This design was run with a modified .lib file in place of the original IHP SG13G2 PDK's. Gate delays, capacitances and power were changed (see the excerpt below), so these are not the results of the original IHP SG13G2. The PDK's .lef, .gds and wire RC files are unchanged.

**src/rtl/gps_sample_packer_if.sv**
```systemverilog
// Bus bundle for gps_sample_packer: strobe/sample input, valid/ready word output,
// overflow status, and the fill counter exposed for observation.
interface gps_sample_packer_if #(
  parameter int BITS_PER_SAMPLE = 2,
  parameter int WORD_WIDTH      = 16
);
  localparam int SAMPLES_PER_WORD = WORD_WIDTH / BITS_PER_SAMPLE;
  localparam int FILL_W = (SAMPLES_PER_WORD > 1) ? $clog2(SAMPLES_PER_WORD) : 1;

  // Output handshake: a word moves on any cycle where word_valid and word_ready
  // are both 1; word is stable while word_valid is 1 and word_valid never drops
  // without a transfer. word_ready while word_valid is 0 has no effect.
  logic                       strobe;
  logic [BITS_PER_SAMPLE-1:0] sample;
  logic [WORD_WIDTH-1:0]      word;
  logic                       word_valid;
  logic                       word_ready;
  logic                       overflow;
  logic                       clear_ovf;
  logic [7:0]                 drop_count;
  logic [FILL_W-1:0]          fill;

  // master: the packer itself
  modport master (
    input  strobe, sample, word_ready, clear_ovf,
    output word, word_valid, overflow, drop_count, fill
  );

  // slave: upstream edge detector plus downstream host
  modport slave (
    output strobe, sample, word_ready, clear_ovf,
    input  word, word_valid, overflow, drop_count, fill
  );
endinterface

```
**src/rtl/gps_sample_packer.sv**
```systemverilog
// Shifts strobed GPS samples into words (first sample in the MSBs) and offers them
// through a one-word holding register; words completing while it is occupied are dropped.
module gps_sample_packer #(
  parameter int BITS_PER_SAMPLE = 2,
  parameter int WORD_WIDTH      = 16
) (
  input logic               clk,
  input logic               rst,
  gps_sample_packer_if.master bus
);
  localparam int SPW    = WORD_WIDTH / BITS_PER_SAMPLE;
  localparam int FILL_W = (SPW > 1) ? $clog2(SPW) : 1;
  localparam int ACC_W  = (SPW > 1) ? WORD_WIDTH - BITS_PER_SAMPLE : BITS_PER_SAMPLE;
  localparam logic [FILL_W-1:0] FILL_LAST = FILL_W'(SPW - 1);

  typedef enum logic {EMPTY = 1'b0, FULL = 1'b1} hold_state_t;

  hold_state_t           state_q, state_d;
  logic [ACC_W-1:0]      acc_q;
  logic [ACC_W-1:0]      acc_shift;
  logic [FILL_W-1:0]     fill_q;
  logic [WORD_WIDTH-1:0] word_q;
  logic [WORD_WIDTH-1:0] word_new;
  logic                  ovf_q;
  logic [7:0]            cnt_q;
  logic                  complete;
  logic                  transfer;
  logic                  load;
  logic                  drop;

  // The accumulator only holds the first SPW-1 samples; the last one goes straight
  // into the word, so the accumulator never needs clearing between words.
  generate
    if (SPW > 1) begin : g_multi
      assign word_new = {acc_q, bus.sample};
      if (ACC_W > BITS_PER_SAMPLE) begin : g_wide
        assign acc_shift = {acc_q[ACC_W-BITS_PER_SAMPLE-1:0], bus.sample};
      end else begin : g_narrow
        assign acc_shift = bus.sample;
      end
    end else begin : g_single
      assign word_new  = bus.sample;
      assign acc_shift = '0;
    end
  endgenerate

  assign complete = bus.strobe && (fill_q == FILL_LAST);
  assign transfer = (state_q == FULL) && bus.word_ready;
  assign load     = complete && ((state_q == EMPTY) || bus.word_ready);
  assign drop     = complete && !load;

  always_comb begin
    state_d = state_q;
    case (state_q)
      EMPTY:   if (complete) state_d = FULL;
      FULL:    if (transfer && !complete) state_d = EMPTY;
      default: state_d = EMPTY;
    endcase
  end

  always_ff @(posedge clk or posedge rst) begin
    if (rst) begin
      state_q <= EMPTY;
    end else begin
      state_q <= state_d;
    end
  end

  always_ff @(posedge clk or posedge rst) begin
    if (rst) begin
      acc_q  <= '0;
      fill_q <= '0;
    end else if (bus.strobe) begin
      acc_q  <= acc_shift;
      fill_q <= complete ? '0 : fill_q + 1'b1;
    end
  end

  always_ff @(posedge clk or posedge rst) begin
    if (rst) begin
      word_q <= '0;
    end else if (load) begin
      word_q <= word_new;
    end
  end

  // A drop on the same cycle as a clear wins: the count restarts at one.
  always_ff @(posedge clk or posedge rst) begin
    if (rst) begin
      ovf_q <= 1'b0;
      cnt_q <= '0;
    end else if (drop) begin
      ovf_q <= 1'b1;
      if (bus.clear_ovf)        cnt_q <= 8'd1;
      else if (cnt_q != 8'hFF)  cnt_q <= cnt_q + 8'd1;
    end else if (bus.clear_ovf) begin
      ovf_q <= 1'b0;
      cnt_q <= '0;
    end
  end

  assign bus.word       = word_q;
  assign bus.word_valid = (state_q == FULL);
  assign bus.overflow   = ovf_q;
  assign bus.drop_count = cnt_q;
  assign bus.fill       = fill_q;
endmodule
```
**src/flat_wrapper.sv**
```systemverilog
// flat-port wrapper written by rule: the top's interface ports become plain ports
module gps_sample_packer_flat 
#(
  parameter int BITS_PER_SAMPLE = 2,
  parameter int WORD_WIDTH      = 16
)
  (clk, rst, bus_strobe, bus_sample, bus_word_ready, bus_clear_ovf, bus_word, bus_word_valid, bus_overflow, bus_drop_count, bus_fill);
  gps_sample_packer_if #(.BITS_PER_SAMPLE(BITS_PER_SAMPLE), .WORD_WIDTH(WORD_WIDTH)) bus_i ();
  input logic clk;
  input logic rst;
  input wire logic [$bits(bus_i.strobe)-1:0] bus_strobe;
  input wire logic [$bits(bus_i.sample)-1:0] bus_sample;
  input wire logic [$bits(bus_i.word_ready)-1:0] bus_word_ready;
  input wire logic [$bits(bus_i.clear_ovf)-1:0] bus_clear_ovf;
  output wire logic [$bits(bus_i.word)-1:0] bus_word;
  output wire logic [$bits(bus_i.word_valid)-1:0] bus_word_valid;
  output wire logic [$bits(bus_i.overflow)-1:0] bus_overflow;
  output wire logic [$bits(bus_i.drop_count)-1:0] bus_drop_count;
  output wire logic [$bits(bus_i.fill)-1:0] bus_fill;
  assign bus_i.strobe = bus_strobe;
  assign bus_i.sample = bus_sample;
  assign bus_i.word_ready = bus_word_ready;
  assign bus_i.clear_ovf = bus_clear_ovf;
  assign bus_word = bus_i.word;
  assign bus_word_valid = bus_i.word_valid;
  assign bus_overflow = bus_i.overflow;
  assign bus_drop_count = bus_i.drop_count;
  assign bus_fill = bus_i.fill;
  gps_sample_packer #(.BITS_PER_SAMPLE(BITS_PER_SAMPLE), .WORD_WIDTH(WORD_WIDTH)) u_core (.clk(clk), .rst(rst), .bus(bus_i));
endmodule
```
**config.mk**
```make
export PLATFORM = ihp-sg13g2
export DESIGN_NAME = gps_sample_packer_flat
export DESIGN_NICKNAME = d
export VERILOG_FILES = /design/src/rtl/gps_sample_packer_if.sv /design/src/rtl/gps_sample_packer.sv /design/src/flat_wrapper.sv
export SDC_FILE = /design/constraint.sdc
export NUM_CORES = 1
export LEC_CHECK = 0
export ABC_AREA = 1
export BUFFER_PORTS_ARGS = -buffer_cell sg13g2_buf_2
export CELL_PAD_IN_SITES_DETAIL_PLACEMENT = 1
export CELL_PAD_IN_SITES_GLOBAL_PLACEMENT = 1
export CORE_AREA = 24 24 129 101
export DETAILED_ROUTE_END_ITERATION = 8
export DIE_AREA = 0 0 153 125
export LIB_FILES = /design/modified/sg13g2_stdcell_typ_1p20V_25C.lib
export PLACE_DENSITY_LB_ADDON = 0.1
export SETUP_SLACK_MARGIN = 0.2
export SYNTH_ARGS = -nofsm -noshare
export SYNTH_HDL_FRONTEND = slang
export SYNTH_SLANG_ARGS = --single-unit
```
**constraint.sdc**
```tcl
create_clock -name clk -period 1.52 [get_ports clk]
set_clock_uncertainty 0.05 [all_clocks]
set_input_delay 0.456 -clock clk [delete_from_list [all_inputs] [get_ports clk]]
set_output_delay 0.456 -clock clk [all_outputs]
set_load 0.02 [all_outputs]
```
**ihp-sg13g2_excerpts/config.mk**
```make
# From ihp-sg13g2/config.mk (excerpt)
# A value set with ?= is a default, which the design's own settings replace.
export DONT_USE_CELLS += \
sg13g2_lgcp_1 \
sg13g2_sighold \
sg13g2_slgcp_1 \
sg13g2_dfrbp_2
export IO_PLACER_V ?= Metal2
export IO_PLACER_H ?= Metal3
export CORE_MARGIN ?= 17.5
export PLACE_DENSITY ?= 0.65
export MIN_ROUTING_LAYER    ?= Metal2
export MAX_ROUTING_LAYER    ?= Metal5
```
**ihp-sg13g2_excerpts/tech.lef**
```lef
# From ihp-sg13g2/lef/sg13g2_tech.lef (excerpt)
LAYER Metal1
  TYPE ROUTING ;
  DIRECTION HORIZONTAL ;
  PITCH 0.42 ;
  WIDTH 0.16 ;
END Metal1
LAYER Metal2
  TYPE ROUTING ;
  DIRECTION VERTICAL ;
  PITCH 0.48 ;
  WIDTH 0.20 ;
END Metal2
LAYER Metal3
  TYPE ROUTING ;
  DIRECTION HORIZONTAL ;
  PITCH 0.42 ;
  WIDTH 0.20 ;
END Metal3
LAYER Metal4
  TYPE ROUTING ;
  DIRECTION VERTICAL ;
  PITCH 0.48 ;
  WIDTH 0.20 ;
END Metal4
LAYER Metal5
  TYPE ROUTING ;
  DIRECTION HORIZONTAL ;
  PITCH 0.42 ;
  WIDTH 0.20 ;
END Metal5
# From ihp-sg13g2/lef/sg13g2_stdcell.lef (excerpt)
SITE CoreSite
  CLASS CORE ;
  SIZE 0.48 BY 3.78 ;
END CoreSite
```
**ihp-sg13g2_excerpts/setRC.tcl**
```tcl
# From ihp-sg13g2/setRC.tcl (excerpt)
# kohm/um and pF/um, for estimates until the routed wires are extracted.
set_layer_rc -layer Metal2 -resistance 2.53519E-03 -capacitance 1.69121E-04
set_layer_rc -layer Metal3 -resistance 1.54329E-03 -capacitance 1.82832E-04
set_layer_rc -layer Metal4 -resistance 6.31424E-04 -capacitance 1.66454E-04
set_layer_rc -layer Metal5 -resistance 6.84051E-04 -capacitance 8.57431E-05
set_wire_rc -signal -resistance 2.07259E-03 -capacitance 1.73072E-04
set_wire_rc -clock -resistance 2.48603E-03 -capacitance 1.44812E-04
```
**ihp-sg13g2_excerpts/modified/cells.lib**
```liberty
/* Modified .lib (not the original IHP SG13G2 values) */
/* An excerpt, not the whole library; the values are the modified ones that the flow read. It holds,
   for a selection of cell families, the type with the most instances after synthesis (run 1). Some
   cells of the worst setup path after synthesis (run 1) are included. Some of that path's arcs have
   their delay table, with only the index points near the path's slews and loads. Of an arc's
   conditions, only those that set its delay on the path are kept. Further tables are examples, with
   their first few index points only. Other cells, attributes and tables are omitted. */
/* /design/modified/sg13g2_stdcell_typ_1p20V_25C.lib (modified) */
library (sg13g2_stdcell_typ_1p20V_25C) {
  delay_model : table_lookup;
  capacitive_load_unit (1,pf);
  leakage_power_unit : "1pW";
  time_unit : "1ns";
  voltage_unit : "1V";
  input_threshold_pct_fall : 50;
  input_threshold_pct_rise : 50;
  nom_voltage : 1.2;
  output_threshold_pct_fall : 50;
  output_threshold_pct_rise : 50;
  slew_lower_threshold_pct_fall : 20;
  slew_lower_threshold_pct_rise : 20;
  slew_upper_threshold_pct_fall : 80;
  slew_upper_threshold_pct_rise : 80;
  power_lut_template (POWER_7x7ds1) {
    variable_1 : input_transition_time;
    variable_2 : total_output_net_capacitance;
  }
  lu_table_template (TIMING_DELAY_7x7ds1) {
    variable_1 : input_net_transition;
    variable_2 : total_output_net_capacitance;
  }
  power_lut_template (passive_POWER_7x1ds1) {
    variable_1 : input_transition_time;
  }
  cell (sg13g2_a21o_1) {
    area : 12.7008;
    cell_leakage_power : 75.9821;
    pin (X) {
      direction : "output";
      function : "((A1*A2)+B1)";
      timing () {
        related_pin : "A1";
        timing_sense : positive_unate;
        timing_type : combinational;
        cell_rise (TIMING_DELAY_7x7ds1) {
          index_1 ("0.0186, 0.0966, 0.174");
          index_2 ("0.001, 0.0234");
          values ( \
            "0.0605765, 0.113595", \
            "0.0874822, 0.140594", \
            "0.10655, 0.160504" \
          );
        }
      }
    }
    pin (A1) {
      direction : "input";
      capacitance : 0.00236429;
    }
    pin (A2) {
      direction : "input";
      capacitance : 0.00244239;
    }
    pin (B1) {
      direction : "input";
      capacitance : 0.00228952;
    }
  }
  cell (sg13g2_buf_1) {
    area : 7.2576;
    cell_leakage_power : 95.9758;
    pin (X) {
      direction : "output";
      function : "A";
    }
    pin (A) {
      direction : "input";
      capacitance : 0.00248973;
    }
  }
  cell (sg13g2_buf_4) {
    area : 14.5152;
    pin (X) {
      direction : "output";
      function : "A";
      timing () {
        related_pin : "A";
        timing_sense : positive_unate;
        timing_type : combinational;
        cell_fall (TIMING_DELAY_7x7ds1) {
          index_1 ("0.0186, 0.0966, 0.174");
          index_2 ("0.001, 0.0936");
          values ( \
            "0.0730602, 0.148176", \
            "0.116819, 0.193114", \
            "0.145694, 0.224431" \
          );
        }
      }
    }
    pin (A) {
      direction : "input";
      capacitance : 0.00407237;
    }
  }
  cell (sg13g2_dfrbpq_1) {
    area : 48.9888;
    cell_leakage_power : 342.046;
    pin (Q) {
      direction : "output";
      function : "IQ";
      timing () {
        related_pin : "CLK";
        timing_sense : non_unate;
        timing_type : rising_edge;
        cell_rise (TIMING_DELAY_7x7ds1) {
          index_1 ("0.0186, 0.0966");
          index_2 ("0.001, 0.0234");
          values ( \
            "0.115671, 0.163951", \
            "0.143473, 0.192179" \
          );
        }
      }
    }
    pin (CLK) {
      direction : "input";
      capacitance : 0.00351749;
      internal_power () {
        rise_power (passive_POWER_7x1ds1) {
          index_1 ("0.0186, 0.0966");
          values ( \
            "0.00950025, 0.00916803" \
          );
        }
      }
    }
    pin (D) {
      direction : "input";
      capacitance : 0.00180292;
    }
    pin (RESET_B) {
      direction : "input";
      capacitance : 0.00646006;
    }
    ff (IQ,IQN) {
      clear : "RESET_B'";
      clocked_on : "CLK";
      next_state : "D";
    }
  }
  cell (sg13g2_inv_1) {
    area : 5.4432;
    cell_leakage_power : 29.6115;
    pin (Y) {
      direction : "output";
      function : "!(A)";
      timing () {
        related_pin : "A";
        timing_sense : negative_unate;
        timing_type : combinational;
        cell_rise (TIMING_DELAY_7x7ds1) {
          index_1 ("0.0186, 0.0966, 0.174");
          index_2 ("0.001, 0.0234, 0.039");
          values ( \
            "0.0160405, 0.0662196, 0.0999469", \
            "0.0310701, 0.0993556, 0.134427", \
            "0.0385783, 0.125603, 0.164765" \
          );
        }
      }
    }
    pin (A) {
      direction : "input";
      capacitance : 0.0028101;
    }
  }
  cell (sg13g2_mux2_1) {
    area : 18.144;
    cell_leakage_power : 130.56;
    pin (X) {
      direction : "output";
      function : "(!S*A0)+(S*A1)";
      timing () {
        related_pin : "S";
        timing_sense : negative_unate;
        timing_type : combinational;
        when : "(A0 * !A1)";
        cell_rise (TIMING_DELAY_7x7ds1) {
          index_1 ("0.0186, 0.0966");
          index_2 ("0.001, 0.0234, 0.039");
          values ( \
            "0.0982277, 0.157083, 0.194214", \
            "0.126534, 0.185478, 0.22262" \
          );
        }
      }
    }
    pin (A0) {
      direction : "input";
      capacitance : 0.0035591;
    }
    pin (A1) {
      direction : "input";
      capacitance : 0.0036923;
    }
    pin (S) {
      direction : "input";
      capacitance : 0.0064644;
    }
  }
  cell (sg13g2_nand2_1) {
    area : 7.2576;
    cell_leakage_power : 41.4353;
    pin (Y) {
      direction : "output";
      function : "!(A*B)";
      timing () {
        related_pin : "A";
        timing_sense : negative_unate;
        timing_type : combinational;
        cell_fall (TIMING_DELAY_7x7ds1) {
          index_1 ("0.0186, 0.0966");
          index_2 ("0.001, 0.0234, 0.039");
          values ( \
            "0.0205015, 0.0844166, 0.12776", \
            "0.0359932, 0.112607, 0.15652" \
          );
        }
      }
      internal_power () {
        related_pin : "B";
        rise_power (POWER_7x7ds1) {
          index_1 ("0.0186, 0.0966, 0.174");
          index_2 ("0.001, 0.0234");
          values ( \
            "0.00105498, 0.00113478", \
            "0.000972477, 0.00106115", \
            "0.0010354, 0.0010278" \
          );
        }
      }
    }
    pin (A) {
      direction : "input";
      capacitance : 0.0024819;
    }
    pin (B) {
      direction : "input";
      capacitance : 0.00256118;
    }
  }
  cell (sg13g2_nor2_2) {
    area : 10.8864;
    cell_leakage_power : 96.1994;
    pin (Y) {
      direction : "output";
      function : "!(A+B)";
      timing () {
        related_pin : "B";
        timing_sense : negative_unate;
        timing_type : combinational;
        cell_rise (TIMING_DELAY_7x7ds1) {
          index_1 ("0.0186, 0.0966, 0.174");
          index_2 ("0.001, 0.0234");
          values ( \
            "0.0295079, 0.0943513", \
            "0.0490057, 0.12658", \
            "0.0590387, 0.153532" \
          );
        }
      }
    }
    pin (A) {
      direction : "input";
      capacitance : 0.00557119;
    }
    pin (B) {
      direction : "input";
      capacitance : 0.00538015;
    }
  }
  cell (sg13g2_o21ai_1) {
    area : 9.072;
    cell_leakage_power : 125.374;
    pin (Y) {
      direction : "output";
      function : "!((A1+A2)*B1)";
      timing () {
        related_pin : "A1";
        timing_sense : negative_unate;
        timing_type : combinational;
        cell_rise (TIMING_DELAY_7x7ds1) {
          index_1 ("0.0186, 0.0966, 0.174");
          index_2 ("0.001, 0.0234, 0.039");
          values ( \
            "0.0507995, 0.169957, 0.251548", \
            "0.0724647, 0.194584, 0.276391", \
            "0.0865518, 0.215661, 0.297767" \
          );
        }
      }
      internal_power () {
        related_pin : "B1";
        rise_power (POWER_7x7ds1) {
          index_1 ("0.0186, 0.0966, 0.174");
          index_2 ("0.001, 0.0234");
          values ( \
            "0.00170888, 0.00222709", \
            "0.00155412, 0.00198893", \
            "0.00170374, 0.00184296" \
          );
        }
      }
    }
    pin (A1) {
      direction : "input";
      capacitance : 0.0034727;
    }
    pin (A2) {
      direction : "input";
      capacitance : 0.00344082;
    }
    pin (B1) {
      direction : "input";
      capacitance : 0.00330592;
    }
  }
  cell (sg13g2_xnor2_1) {
    area : 14.5152;
    cell_leakage_power : 132.442;
    pin (Y) {
      direction : "output";
      function : "!(A^B)";
      timing () {
        related_pin : "A";
        timing_sense : non_unate;
        timing_type : combinational;
        cell_rise (TIMING_DELAY_7x7ds1) {
          index_1 ("0.0186, 0.0966, 0.174");
          index_2 ("0.001, 0.0234");
          values ( \
            "0.0429729, 0.147268", \
            "0.0647309, 0.172681", \
            "0.0782473, 0.19463" \
          );
        }
      }
    }
    pin (A) {
      direction : "input";
      capacitance : 0.00550935;
    }
    pin (B) {
      direction : "input";
      capacitance : 0.00498654;
    }
  }
}
```
# results with the modified .lib
# After elaboration in Yosys (flattened, before gate mapping)
# Cells that the tools add are included.
[op_classes]
multipliers = 0
reduce_logical = 11
order_cmp = 0
add_sub_neg = 2
bitwise_logic = 1
n_shift = 0
n_eq_ne = 2
muxes = 10
div = 0
[op_table]
columns = ["op", "count"]
rows = [
  ["$mux W8", 4],
  ["$add A8 B1 Y8 const B", 1],
  ["$ne A8 B8 Y1 const B", 1],
  ["$logic_and A1 B1 Y1", 5],
  ["$mux W1", 4],
  ["$reduce_bool A2 Y1", 2],
  ["$add A3 B1 Y3 const B", 1],
  ["$eq A3 B3 Y1 const B", 1],
  ["$mux W3", 1],
  ["$logic_not A1 Y1", 2],
  ["$pmux W1 S2", 1],
  ["$reduce_and A2 Y1", 1],
  ["$logic_or A1 B1 Y1", 1],
  ["$not A1 Y1", 1],
]
[totals]
mem_bits_rw = 0
wordCells = 32
mem_count = 0
regBits = 43
latch_bits = 0
romBits = 0
input_bits = 7

# Logic depth before layout (Yosys ltp)
# Gate-level depths: netlist (run 1).
[depth]
depth_word = 7
mapped_depth = 8

# Least setup slack after synthesis (run 1)
# Ideal clock, no wire load.
[synth_path]
path_kind = "in2reg"
start = "input bus_strobe"
end = "register u_core.word_q[0] (netlist: u_core.bus.word[0])"
required_ns = 1.383
path_stages = 5
setup_slack_ns = 0.513
n_path_buf = 1
arrival_time_ns = 0.870
cell_sequence = "nand3_1 > nor2_2 > nand2_1 > buf_4 > mux2_1"
[synth_between]
elab_chain_cells = 2
[synth_lines]
columns = ["item", "line", "source"]
rows = [
  ["start: declaration", "flat_wrapper.sv:11", "input wire logic [$bits(bus_i.strobe)-1:0] bus_strobe;"],
  ["$logic_and A1 B1 Y1", "gps_sample_packer.sv:47", "assign complete = bus.strobe && (fill_q == FILL_LAST);"],
  ["$logic_and A1 B1 Y1", "gps_sample_packer.sv:49", "assign load = complete && ((state_q == EMPTY) || bus.word_ready);"],
  ["end signal: assignment", "gps_sample_packer.sv:83", "word_q <= word_new;"],
  ["end: declaration", "gps_sample_packer.sv:22", "logic [WORD_WIDTH-1:0] word_q;"],
]
# No other way between the ends.
# A chain may end at the register's enable or synchronous reset.

# Final worst setup path (run 1)
[layout_path]
start = "register u_core.fill_q[0] (netlist: u_core.bus.fill[0])"
end = "output bus_fill[0]"
[layout_lines]
columns = ["item", "line", "source"]
rows = [
  ["start: declaration", "gps_sample_packer.sv:21", "logic [FILL_W-1:0] fill_q;"],
  ["start signal: assignment", "gps_sample_packer.sv:75", "fill_q <= complete ? '0 : fill_q + 1'b1;"],
  ["end: declaration", "flat_wrapper.sv:19", "output wire logic [$bits(bus_i.fill)-1:0] bus_fill;"],
]
# No word-level cell between the ends.

# Cells and area after synthesis (run 1), for the excerpt's cell types
[synth_cells_by_type]
columns = ["cell", "count", "total_area_um2"]
rows = [
  ["nand2_1", 50, 362.9],
  ["dfrbpq_1", 43, 2106.5],
  ["o21ai_1", 31, 281.2],
  ["inv_1", 25, 136.1],
  ["buf_1", 3, 21.8],
  ["mux2_1", 2, 36.3],
  ["nor2_2", 2, 21.8],
  ["buf_4", 1, 14.5],
  ["xnor2_1", 1, 14.5],
  ["a21o_1", 1, 12.7],
  ["other types (6)", 23, 217.7],
  ["all cells", 182, 3226.0],
]

# Cell delays on the worst setup path before layout (run 1)
# Ideal clock, no wire load.
[synth_path_start]
path_kind = "in2reg"
input_arrival_ns = 0.4560
[synth_path_arcs]
columns = ["cell", "arc", "edge_in_out", "in_slew_ns", "output_load_pF", "arc_delay_ns"]
rows = [
  ["nand3_1", "A -> Y", "rise -> fall", 0.0000, 0.0127, 0.0732],
  ["nor2_2", "B -> Y", "fall -> rise", 0.0888, 0.0054, 0.0620],
  ["nand2_1", "A -> Y", "rise -> fall", 0.0503, 0.0096, 0.0532],
  ["buf_4", "A -> X", "fall -> fall", 0.0477, 0.0324, 0.1150],
  ["mux2_1", "S -> X", "fall -> rise", 0.0468, 0.0018, 0.1105],
]
[synth_path_end]
arrival_time_ns = 0.8699
required_ns = 1.3831
setup_slack_ns = 0.5132

# results with the modified .lib
==> results of run 1 <==
==> Yosys cell counts <==
cell type,instances
nand4_1,2
xnor2_1,1
a21oi_1,1
xor2_1,1
nand2_1,50
nand3_1,9
nor2_2,2
buf_2,2
inv_1,25
buf_4,1
mux2_1,2
o21ai_1,31
buf_1,3
a21o_1,1
nand2b_1,8
dfrbpq_1,43
==> cells by family after synthesis <==
kind of cell / count (synthesis) / share of synthesized area [%]
AO/OA/AOI/OAI: 33 / 9.39
XOR/XNOR: 2 / 0.900
buffers and inverters: 31 / 5.91
flip-flops: 43 / 65.3
multiplexers: 2 / 1.12
AND/OR/NAND/NOR: 71 / 17.4
==> stage by stage <==
stage	setup WS, ns	hold WS [ns]	std cells	power (mW)	cell area, sq um
final	0.403	0.156	242	2.85	3820
after global routing	0.344	0.173	242	3.01	3820
after CTS	0.392	0.155	242	2.89	3820
after detailed placement	0.141	0.146	228	2.31	3620
after global placement	0.210	0.144	228	2.29	3620
after floorplan	0.513	0.139	182	2.05	3230
==> power breakdown <==
| part | switching [mW] | internal [mW] |
|---|---|---|
| logic | 0.370 | 0.180 |
| clock network | 0.299 | 0.275 |
| registers | 0.0950 | 1.63 |
| total | 0.764 | 2.08 |
==> placed cells by master, fill, tap and decap left out, drive strengths merged <==
cell	n
a21o	1
a21oi	1
mux2	2
buf	66
xnor2	1
nor2	2
nand3	9
dfrbpq	43
nand2b	8
nand4	2
nand2	50
inv	25
o21ai	31
xor2	1
==> worst max-delay path by stage <==
stage	startpoint	to	slack, ns	depth (start not counted)
finish	u_core.bus.fill[0]	bus_fill[0]	0.40	1
floorplan	bus_strobe	u_core.bus.word[0]	0.51	5
CTS	u_core.bus.fill[0]	bus_fill[0]	0.39	1
global route	u_core.bus.drop_count[5]	bus_drop_count[5]	0.34	1
global placement	bus_strobe	u_core.bus.word[11]	0.21	6
detailed placement	bus_strobe	u_core.bus.word[5]	0.14	6
==> sequential cells by signal, summed over array words and instances (netlist names) <==
name and flops:
u_core.acc_q 14, u_core.bus.drop_count 8, u_core.bus.fill 3, u_core.bus.overflow 1, u_core.bus.word 16, u_core.bus.word_valid 1
==> area by class of cell <==
| cell class | count | area (sq um) | area share (%) |
|---|---|---|---|
| clock buffers | 14 | 203 | 5.32 |
| multi-input cells | 108 | 929 | 24.3 |
| flip-flops and latches | 43 | 2110 | 55.1 |
| inverters | 25 | 138 | 3.61 |
| repair buffers | 52 | 445 | 11.6 |
==> routing by layer <==
metal,global-route usage [%],vias up
Metal5,0,-
Metal4,0,0
Metal3,7.91,2
Metal2,11.1,629
Metal1,-,731
==> metrics, run 1 <==
fin crit share=73.5%; share of cells above drive strength 1=22.3%; Nets=246; dpl hpwl=4940 microns; Final GP Congestion=0.497; drt total wl=6260 microns; final core utilization=50.8%; status=finished, final reports clean; Port Buffers=35; DRT Pass-1 Iters=4; Tot GR Track Use=4.66%; Final Max Tran Viols=0; FF-to-FF setup slack=0.51 ns; Seq/Total Area, Yosys=65.3%; full die area=19100 sq um; first-pass GRT wire length=9830 microns; worst flop-to-flop path startpoint=u_core.bus.fill[0]; routed wl Metal3=2980 microns; Yosys top cell area share=65.3%; Hold Path Class=flop to flop; Max VDD drop=5.74 mV; Max-Cap Viols=0; setup TNS=0 ns; Final Hold Viols=0; Syn Nets=189; total number of vias=1362; Hold Path Origin=u_core.acc_q[7]; CTS tree=built; Worst EP arrival=0.61 ns; First DRT Iteration DRCs=54; diodes inserted=0; core area=7520 sq um; Metal2 wire length=3260 microns; Max Clock Freq=0.895 GHz; I/O Pins=36; initial antenna violation count=0; Initial Utilization=42.9%; R2R cell count=5; Slew headroom=86.7%; Worst Path Required=1.01 ns; Post-Synthesis Cells=182; Hold Path Stages=2; post_cts resized=0; Leakage Power=162 nW; Post-Syn Area per Cell=17.7 sq um; Top delay family on crit path=flip-flops; FP Rows=19; number of max-fanout violations in the final report=0; RSZ-0062 raised after global routing=no; Synth Register Bits=43; H-tree Lvls=3; Highest Signal Layer=Metal4; Layout area overhead=18.4%; Die H=125 microns; crit path max-delay cell type=dfrbpq_1; Worst setup EP type=primary output; worst path bufs/invs=1; Hold-fix buffers, CTS=0; Metal4 wire length=10 microns; Worst-Margin Slew=0.333 ns; Routed Antenna Nets=0; worst setup path class=flop to primary output; CP peak stage delay=0.18 ns; largest net degree at the start of global routing=9; total clock sinks=43; area leader, netlist=dfrbpq_1; clk root buf=buf_4; cell breakdown of the critical path=buf_2; CTS clk-pin slew, worst paths=0.06 ns; Reg2Reg Capture Point=u_core.bus.word[5]; YS warnings=1; Num CTS Buffers=9; post-CTS setup repair buffer count=0; die width=153 microns; vias per cell=5.63; Worst-Skew Late Latency=0.29 ns; cell area after synthesis=3230 sq um; vias in the first global route=1550; n_taps=0; Filler Cell Count=512; final setup vio count=0; Area contributors post-synth=dfrbpq_1 65%, nand2_1 11%, o21ai_1 8.7%; Hold Path End=u_core.acc_q[9]; CP Launch Type=flop; GRT overflow=0; Tmin final=1.12 ns; PwrDens=745 nW/um^2; clock buffer depth=2; Residual DRC=0; CP max FO=4; wire per inst=25.9 microns; post-synthesis cell type count=16
Note: power is estimated with default switching activity, not from simulation.
==> inputs of run 2 (changes only) <==
==> constraint.sdc (replaced) <==
create_clock -name clk -period 1.1 [get_ports clk]
set_clock_uncertainty 0.05 [all_clocks]
set_input_delay 0.33 -clock clk [delete_from_list [all_inputs] [get_ports clk]]
set_output_delay 0.33 -clock clk [all_outputs]
set_load 0.02 [all_outputs]
# results with the modified .lib
==> metrics, run 2 (synthesis results as in run 1) <==
Highest Signal Layer=Metal5; CTS clk-pin slew, worst paths=0.06 ns (about the same); total number of vias=1429 (+4.9%); Filler Cell Count=461 (-10%); Final GP Congestion=0.499 (+0.50%); full die area=19100 sq um (unchanged); Hold Path Class=input pin to flop; Logic pwr share=27.4% (+8.1 points); cell breakdown of the critical path=buf_8; wire per inst=25.4 microns (-1.6%); Metal2 wire length=4050 microns (+24%); Worst-Skew Late Latency=0.28 ns (about the same); vias in the first global route=1620 (+4.5%); first-pass GRT wire length=10900 microns (+11%); Layout area overhead=42.1%; largest net degree at the start of global routing=9 (unchanged); Hold Slack=0.153 ns (-0.00232 ns); Leakage Power=147 nW (-9.5%); drt total wl=6950 microns (+11%); Final Hold Viols=0 (unchanged); Post-Layout Cell Count=273 (+13%); routed wl Metal3=2860 microns (-4.2%); Inst Count DP=235 (+3.1%); diodes inserted=0 (unchanged); core area=7520 sq um (unchanged); dpl hpwl=5070 microns (+2.6%); crit path max-delay cell type=dfrbpq_2; fin crit share=83.4%; Worst EP arrival=0.54 ns (-0.07 ns); worst path bufs/invs=1 (unchanged); Tmin final=0.917 ns; Worst-Margin Slew=0.239 ns (-0.0940 ns); total clock sinks=43 (unchanged); Clock power frac=17.3% (-2.9 points); die width=153 microns (unchanged); RSZ-0062 raised after global routing=yes; CTS tree=built; Routed Antenna Nets=0 (unchanged); Die H=125 microns (unchanged); Psw=1.19 mW (+55%); Metal4 wire length=39 microns (+290%); Top delay family on crit path=flip-flops; GRT overflow=0 (unchanged); clk root buf=buf_4; FP Rows=19 (unchanged); number of max-fanout violations in the final report=0 (unchanged); Worst Path Required=0.72 ns (-0.29 ns); Largest register FFs=16 (unchanged); Nets=277 (+13%); Num CTS Buffers=9 (unchanged); PwrDens=986 nW/um^2 (+32%); sequential power share=55.2% (-5.3 points); I/O Pins=36 (unchanged); CP max FO=4 (unchanged); Max Clock Freq=1.09 GHz; Initial Utilization=42.9% (unchanged); clock buffer depth=2 (unchanged); worst setup path class=flop to primary output; n_taps=0 (unchanged); Residual DRC=0 (unchanged); final setup vio count=0 (unchanged); commonest cells after routing, fill and taps aside=47 x nand2_1, 41 x buf_1, 32 x buf_8; First DRT Iteration DRCs=66 (+22%); Hold-fix buffers, CTS=0 (unchanged); initial antenna violation count=0 (unchanged); Port Buffers=35 (unchanged); Tot GR Track Use=5.16% (+0.50 points); most common cell after layout, fill and taps aside=nand2_1; vias per cell=5.23 (-7.0%); DRT Pass-1 Iters=4 (unchanged); Max VDD drop=9.81 mV (+71%); Slew headroom=90.5% (+3.8 points); Final Max Tran Viols=0 (unchanged); H-tree Lvls=3 (unchanged); CP Launch Type=flop; status=finished, final reports clean; Max-Cap Viols=0 (unchanged); Worst setup EP type=primary output; CP peak stage delay=0.17 ns (about the same); sw frac=26.3% (-0.57 points); share of cells above drive strength 1=33.7% (+11 points); internal power=3.33 mW (+60%)
run 2: layout make-up:
type | instances | area [sq um] | area share, %
clock buffer | 14 | 203 | 4.43
inverter | 25 | 140 | 3.05
timing repair buffer | 83 | 1140 | 24.9
sequential | 43 | 2160 | 47.1
multi-input combinational | 108 | 940 | 20.5
run 2: worst paths after layout:
kind / cells after the start / start / end / slack, ns
worst max-delay path: 1 / u_core.bus.fill[0] / bus_fill[0] / 0.18
worst min-delay path: 3 / bus_sample[0] / u_core.acc_q[0] / 0.15
worst max register to register: 9 / u_core.bus.drop_count[0] / u_core.bus.drop_count[4] / 0.26
worst min register to register: 2 / u_core.acc_q[2] / u_core.acc_q[4] / 0.16
max in group asynchronous: 3 / rst / u_core.acc_q[9] / 0.46
min in group asynchronous: 3 / rst / u_core.acc_q[12] / 0.37
run 2: what timing repair did:
action                                  CTS  global route
setup buffers                            17             7
resized for setup                        59             4
endpoints found under the setup margin   30            51
gates cloned                              0             0
run 2: per-stage QoR:
step	total power, mW	TNS, ns	cell area [sq um]	worst slack, ns	util (%)
2_1_floorplan	2.83	0	3230	0.219	-
3_3_place_gp	3.18	0	3720	0.0207	49.5
3_5_place_dp	3.22	-0.0347	3720	-0.0290	49.5
4_1_cts	4.52	0	4520	0.159	60.2
5_1_grt	4.76	0	4580	0.121	61.0
6_report	4.52	0	4580	0.183	61.0
run 2: power by group through the flow:
stage	clock [mW]	sequential [mW]	combinational (mW)
6_report	0.784	2.50	1.24
5_1_grt	0.878	2.53	1.35
4_1_cts	0.812	2.49	1.22
3_5_place_dp	0	2.41	0.818
3_3_place_gp	0	2.40	0.782
2_1_floorplan	0	2.55	0.279
run 2: layer usage:
metal	up-vias	GRT usage, %
Metal5	-	0
Metal4	2	0
Metal3	3	7.71
Metal2	630	13.7
Metal1	794	-
==> inputs of run 3 (changes only) <==
--- a/config.mk
+++ b/config.mk
@@ -5,13 +5,13 @@
 export SDC_FILE = /design/constraint.sdc
 export NUM_CORES = 1
 export LEC_CHECK = 0
-export ABC_AREA = 1
+export ABC_AREA = 0
 export BUFFER_PORTS_ARGS = -buffer_cell sg13g2_buf_2
 export CELL_PAD_IN_SITES_DETAIL_PLACEMENT = 1
 export CELL_PAD_IN_SITES_GLOBAL_PLACEMENT = 1
-export CORE_AREA = 24 24 129 101
+export CORE_AREA = 24 24 125 98
 export DETAILED_ROUTE_END_ITERATION = 8
-export DIE_AREA = 0 0 153 125
+export DIE_AREA = 0 0 149 122
 export LIB_FILES = /design/modified/sg13g2_stdcell_typ_1p20V_25C.lib
 export PLACE_DENSITY_LB_ADDON = 0.1
 export SETUP_SLACK_MARGIN = 0.2
==> constraint.sdc (replaced) <==
create_clock -name clk -period 0.9 [get_ports clk]
set_clock_uncertainty 0.05 [all_clocks]
set_input_delay 0.27 -clock clk [delete_from_list [all_inputs] [get_ports clk]]
set_output_delay 0.27 -clock clk [all_outputs]
set_load 0.02 [all_outputs]
# results with the modified .lib
==> metrics, run 3 <==
GR peak layer=Metal2; core area=6860 sq um (-8.7%); Hold Path Origin=bus_clear_ovf; failing checks=setup timing; largest family of logic cells by synthesized area=multiplexers; Die H=122 microns (-2.4%); Post-Syn Area per Cell=25.9 sq um (+46%); Max Clock Freq=0.977 GHz; Final Max Tran Viols=0 (unchanged); Yosys top cell area share=65.7% (+0.37 points); Hold-fix buffers, CTS=0 (unchanged); clk root buf=buf_4; Hold Path Class=input pin to flop; H-tree Lvls=3 (unchanged); Tmin final=1.02 ns; vias in the first global route=1419 (-12%); CP max FO=5 (+1); share of cells above drive strength 1=49.8% (+16 points); Worst-Margin Slew=0.206 ns (-0.0333 ns); first-pass GRT wire length=10200 microns (-6.6%); Num CTS Buffers=9 (unchanged); most frequent cell after synthesis=dfrbpq_1; status=finished with violations; final setup vio count=30 (+30); ys flop type=dfrbpq_1; post-synthesis cell type count=21 (+5); multiplexer area fraction after synthesis=17.5% (+16 points); Worst setup EP type=flop; compound-cell area share of the yosys netlist=1.70% (-7.7 points); fin crit share=114%; cell area after synthesis=3210 sq um (-0.56%); Seq/Total Area, Yosys=65.7% (+0.37 points); Final GP Congestion=0.520 (+4.1%); DRT Pass-1 Iters=4 (unchanged); Overall Power=6.19 mW (+37%); post-route setup slack=-0.123 ns (-0.306 ns); number of max-fanout violations in the final report=0 (unchanged); total number of vias=1296 (-9.3%); worst flop-to-flop path startpoint=u_core.bus.fill[2]; I/O Pins=36 (unchanged); vias per cell=5.56 (+6.3%); full die area=18200 sq um (-5.0%); First DRT Iteration DRCs=49 (-26%); Slew headroom=91.8% (+1.3 points); Post-Synthesis Cells=124 (-32%); dpl hpwl=4660 microns (-7.9%); worst setup path class=flop to flop; die width=149 microns (-2.6%); Synth Register Bits=43 (unchanged); grt Metal2 use=13.5% (-0.18 points); largest net degree at the start of global routing=9 (unchanged); Nets=237 (-14%); n_taps=0 (unchanged); area leader, netlist=dfrbpq_1; Syn Nets=131 (-31%); simple-gate share of the synthesized area=11.0% (-6.4 points); GRT overflow=0 (unchanged); total clock sinks=43 (unchanged); Initial Utilization=46.8% (+3.8 points); CP Launch Type=flop; Max VDD drop=12.6 mV (+28%); Hold Slack=0.110 ns (-0.0437 ns); Area contributors post-synth=dfrbpq_1 66%, mux2_1 18%, buf_8 2.2%; PwrDens=1240 nW/um^2 (+26%); wire per inst=29.4 microns (+15%); Crit. Startpoint=u_core.bus.fill[2]; commonest cells after routing, fill and taps aside=39 x buf_8, 36 x buf_1, 31 x mux2_1; CTS clk-pin slew, worst paths=0.06 ns (about the same); drt total wl=6840 microns (-1.5%); final core utilization=72.8% (+12 points); initial antenna violation count=0 (unchanged); Port Buffers=35 (unchanged); most common cell after layout, fill and taps aside=buf_8; Max-Cap Viols=0 (unchanged); FP Rows=18 (-1); diodes inserted=0 (unchanged); Metal4 Use GR=0% (unchanged); Post-synth top cells=43 x dfrbpq_1, 31 x mux2_1, 6 x nor3_1, 5 x a21oi_1; RSZ-0062 raised after global routing=yes; Metal3 usage=8.14% (+0.43 points); Residual DRC=0 (unchanged); Tot GR Track Use=5.24% (+0.075 points); Final Hold Viols=0 (unchanged); Worst EP arrival=1.17 ns (+0.63 ns); pre-CTS setup slack=-0.305 ns (-0.276 ns); Layout area overhead=55.6%; YS warnings=1 (unchanged); CTS tree=built; setup TNS=-1.41 ns (-1.41 ns); Leakage Power=111 nW (-24%); Worst-Skew Late Latency=0.28 ns (about the same); Largest register FFs=16 (unchanged); clock buffer depth=2 (unchanged); Worst Path Required=1.04 ns (+0.32 ns); Routed Antenna Nets=0 (unchanged); xor/xnor share of the synthesized area=1.36% (+0.46 points)
run 3: changes by cell type after synthesis, moves of 6 or more:
cell	before	now
nand2_1	50	4
nand3_1	9	3
nor3_1	0	6
mux2_1	2	31
o21ai_1	31	1
inv_1	25	2
run 3: through the flow:
step | std cells | instance area, sq um
floorplan | 124 | 3260
global placement | 182 | 3750
detailed placement | 182 | 3750
CTS | 219 | 4760
global route | 233 | 4990
finish | 233 | 4990
run 3: layer usage:
metal | routed length [microns] | share of wire (%) | vias to the layer above
Metal5 | 0 | 0 | -
Metal4 | 15 | 0.22 | 0
Metal3 | 2850 | 42 | 8
Metal2 | 3970 | 58 | 593
Metal1 | - | - | 695
run 3: kinds of logic (layout without fill, tap and decap cells):
kind of cell           after synthesis  after routing
AO/OA/AOI/OAI                        6              6
XOR/XNOR                             3              3
buffers and inverters                6            115
flip-flops                          43             43
multiplexers                        31             31
AND/OR/NAND/NOR                     35             35
run 3: path summary, 6_finish.rpt:
check                                            to  slack, ns  depth (start not counted)
min in group asynchronous       u_core.bus.overflow       0.14                          2
min                             u_core.bus.overflow       0.11                          3
max in group asynchronous       u_core.bus.word[10]       0.42                          4
min reg2reg                     u_core.bus.overflow       0.18                          2
max                        u_core.bus.drop_count[7]      -0.12                          6
max reg2reg                u_core.bus.drop_count[7]      -0.12                          6
run 3: cell type report:
class                           count  area, sq um
Timing Repair Buffer               99         1560
Fill cell                         354         1870
Multi-Input combinational cell     75         1060
Sequential cell                    43         2160
Inverter                            2         16.3
Clock buffer                       14          203
run 3: what timing repair did:
item / CTS / global route
resized for setup: 78 / 18
endpoints found under the setup margin: 71 / 60
setup buffers: 23 / 14
pin swaps: 5 / 9
run 3: where the power goes:
part           internal, mW  switching, mW
Combinational          1.20          0.753
Clock                 0.464          0.500
Sequential             2.95          0.315
run 3: critical path: stages (launching register included):
cell      delay (ns)
dfrbpq_2        0.15
nand4_1         0.15
buf_1           0.13
nor3_2          0.17
buf_2           0.16
nand3_1         0.06
a21oi_1         0.06
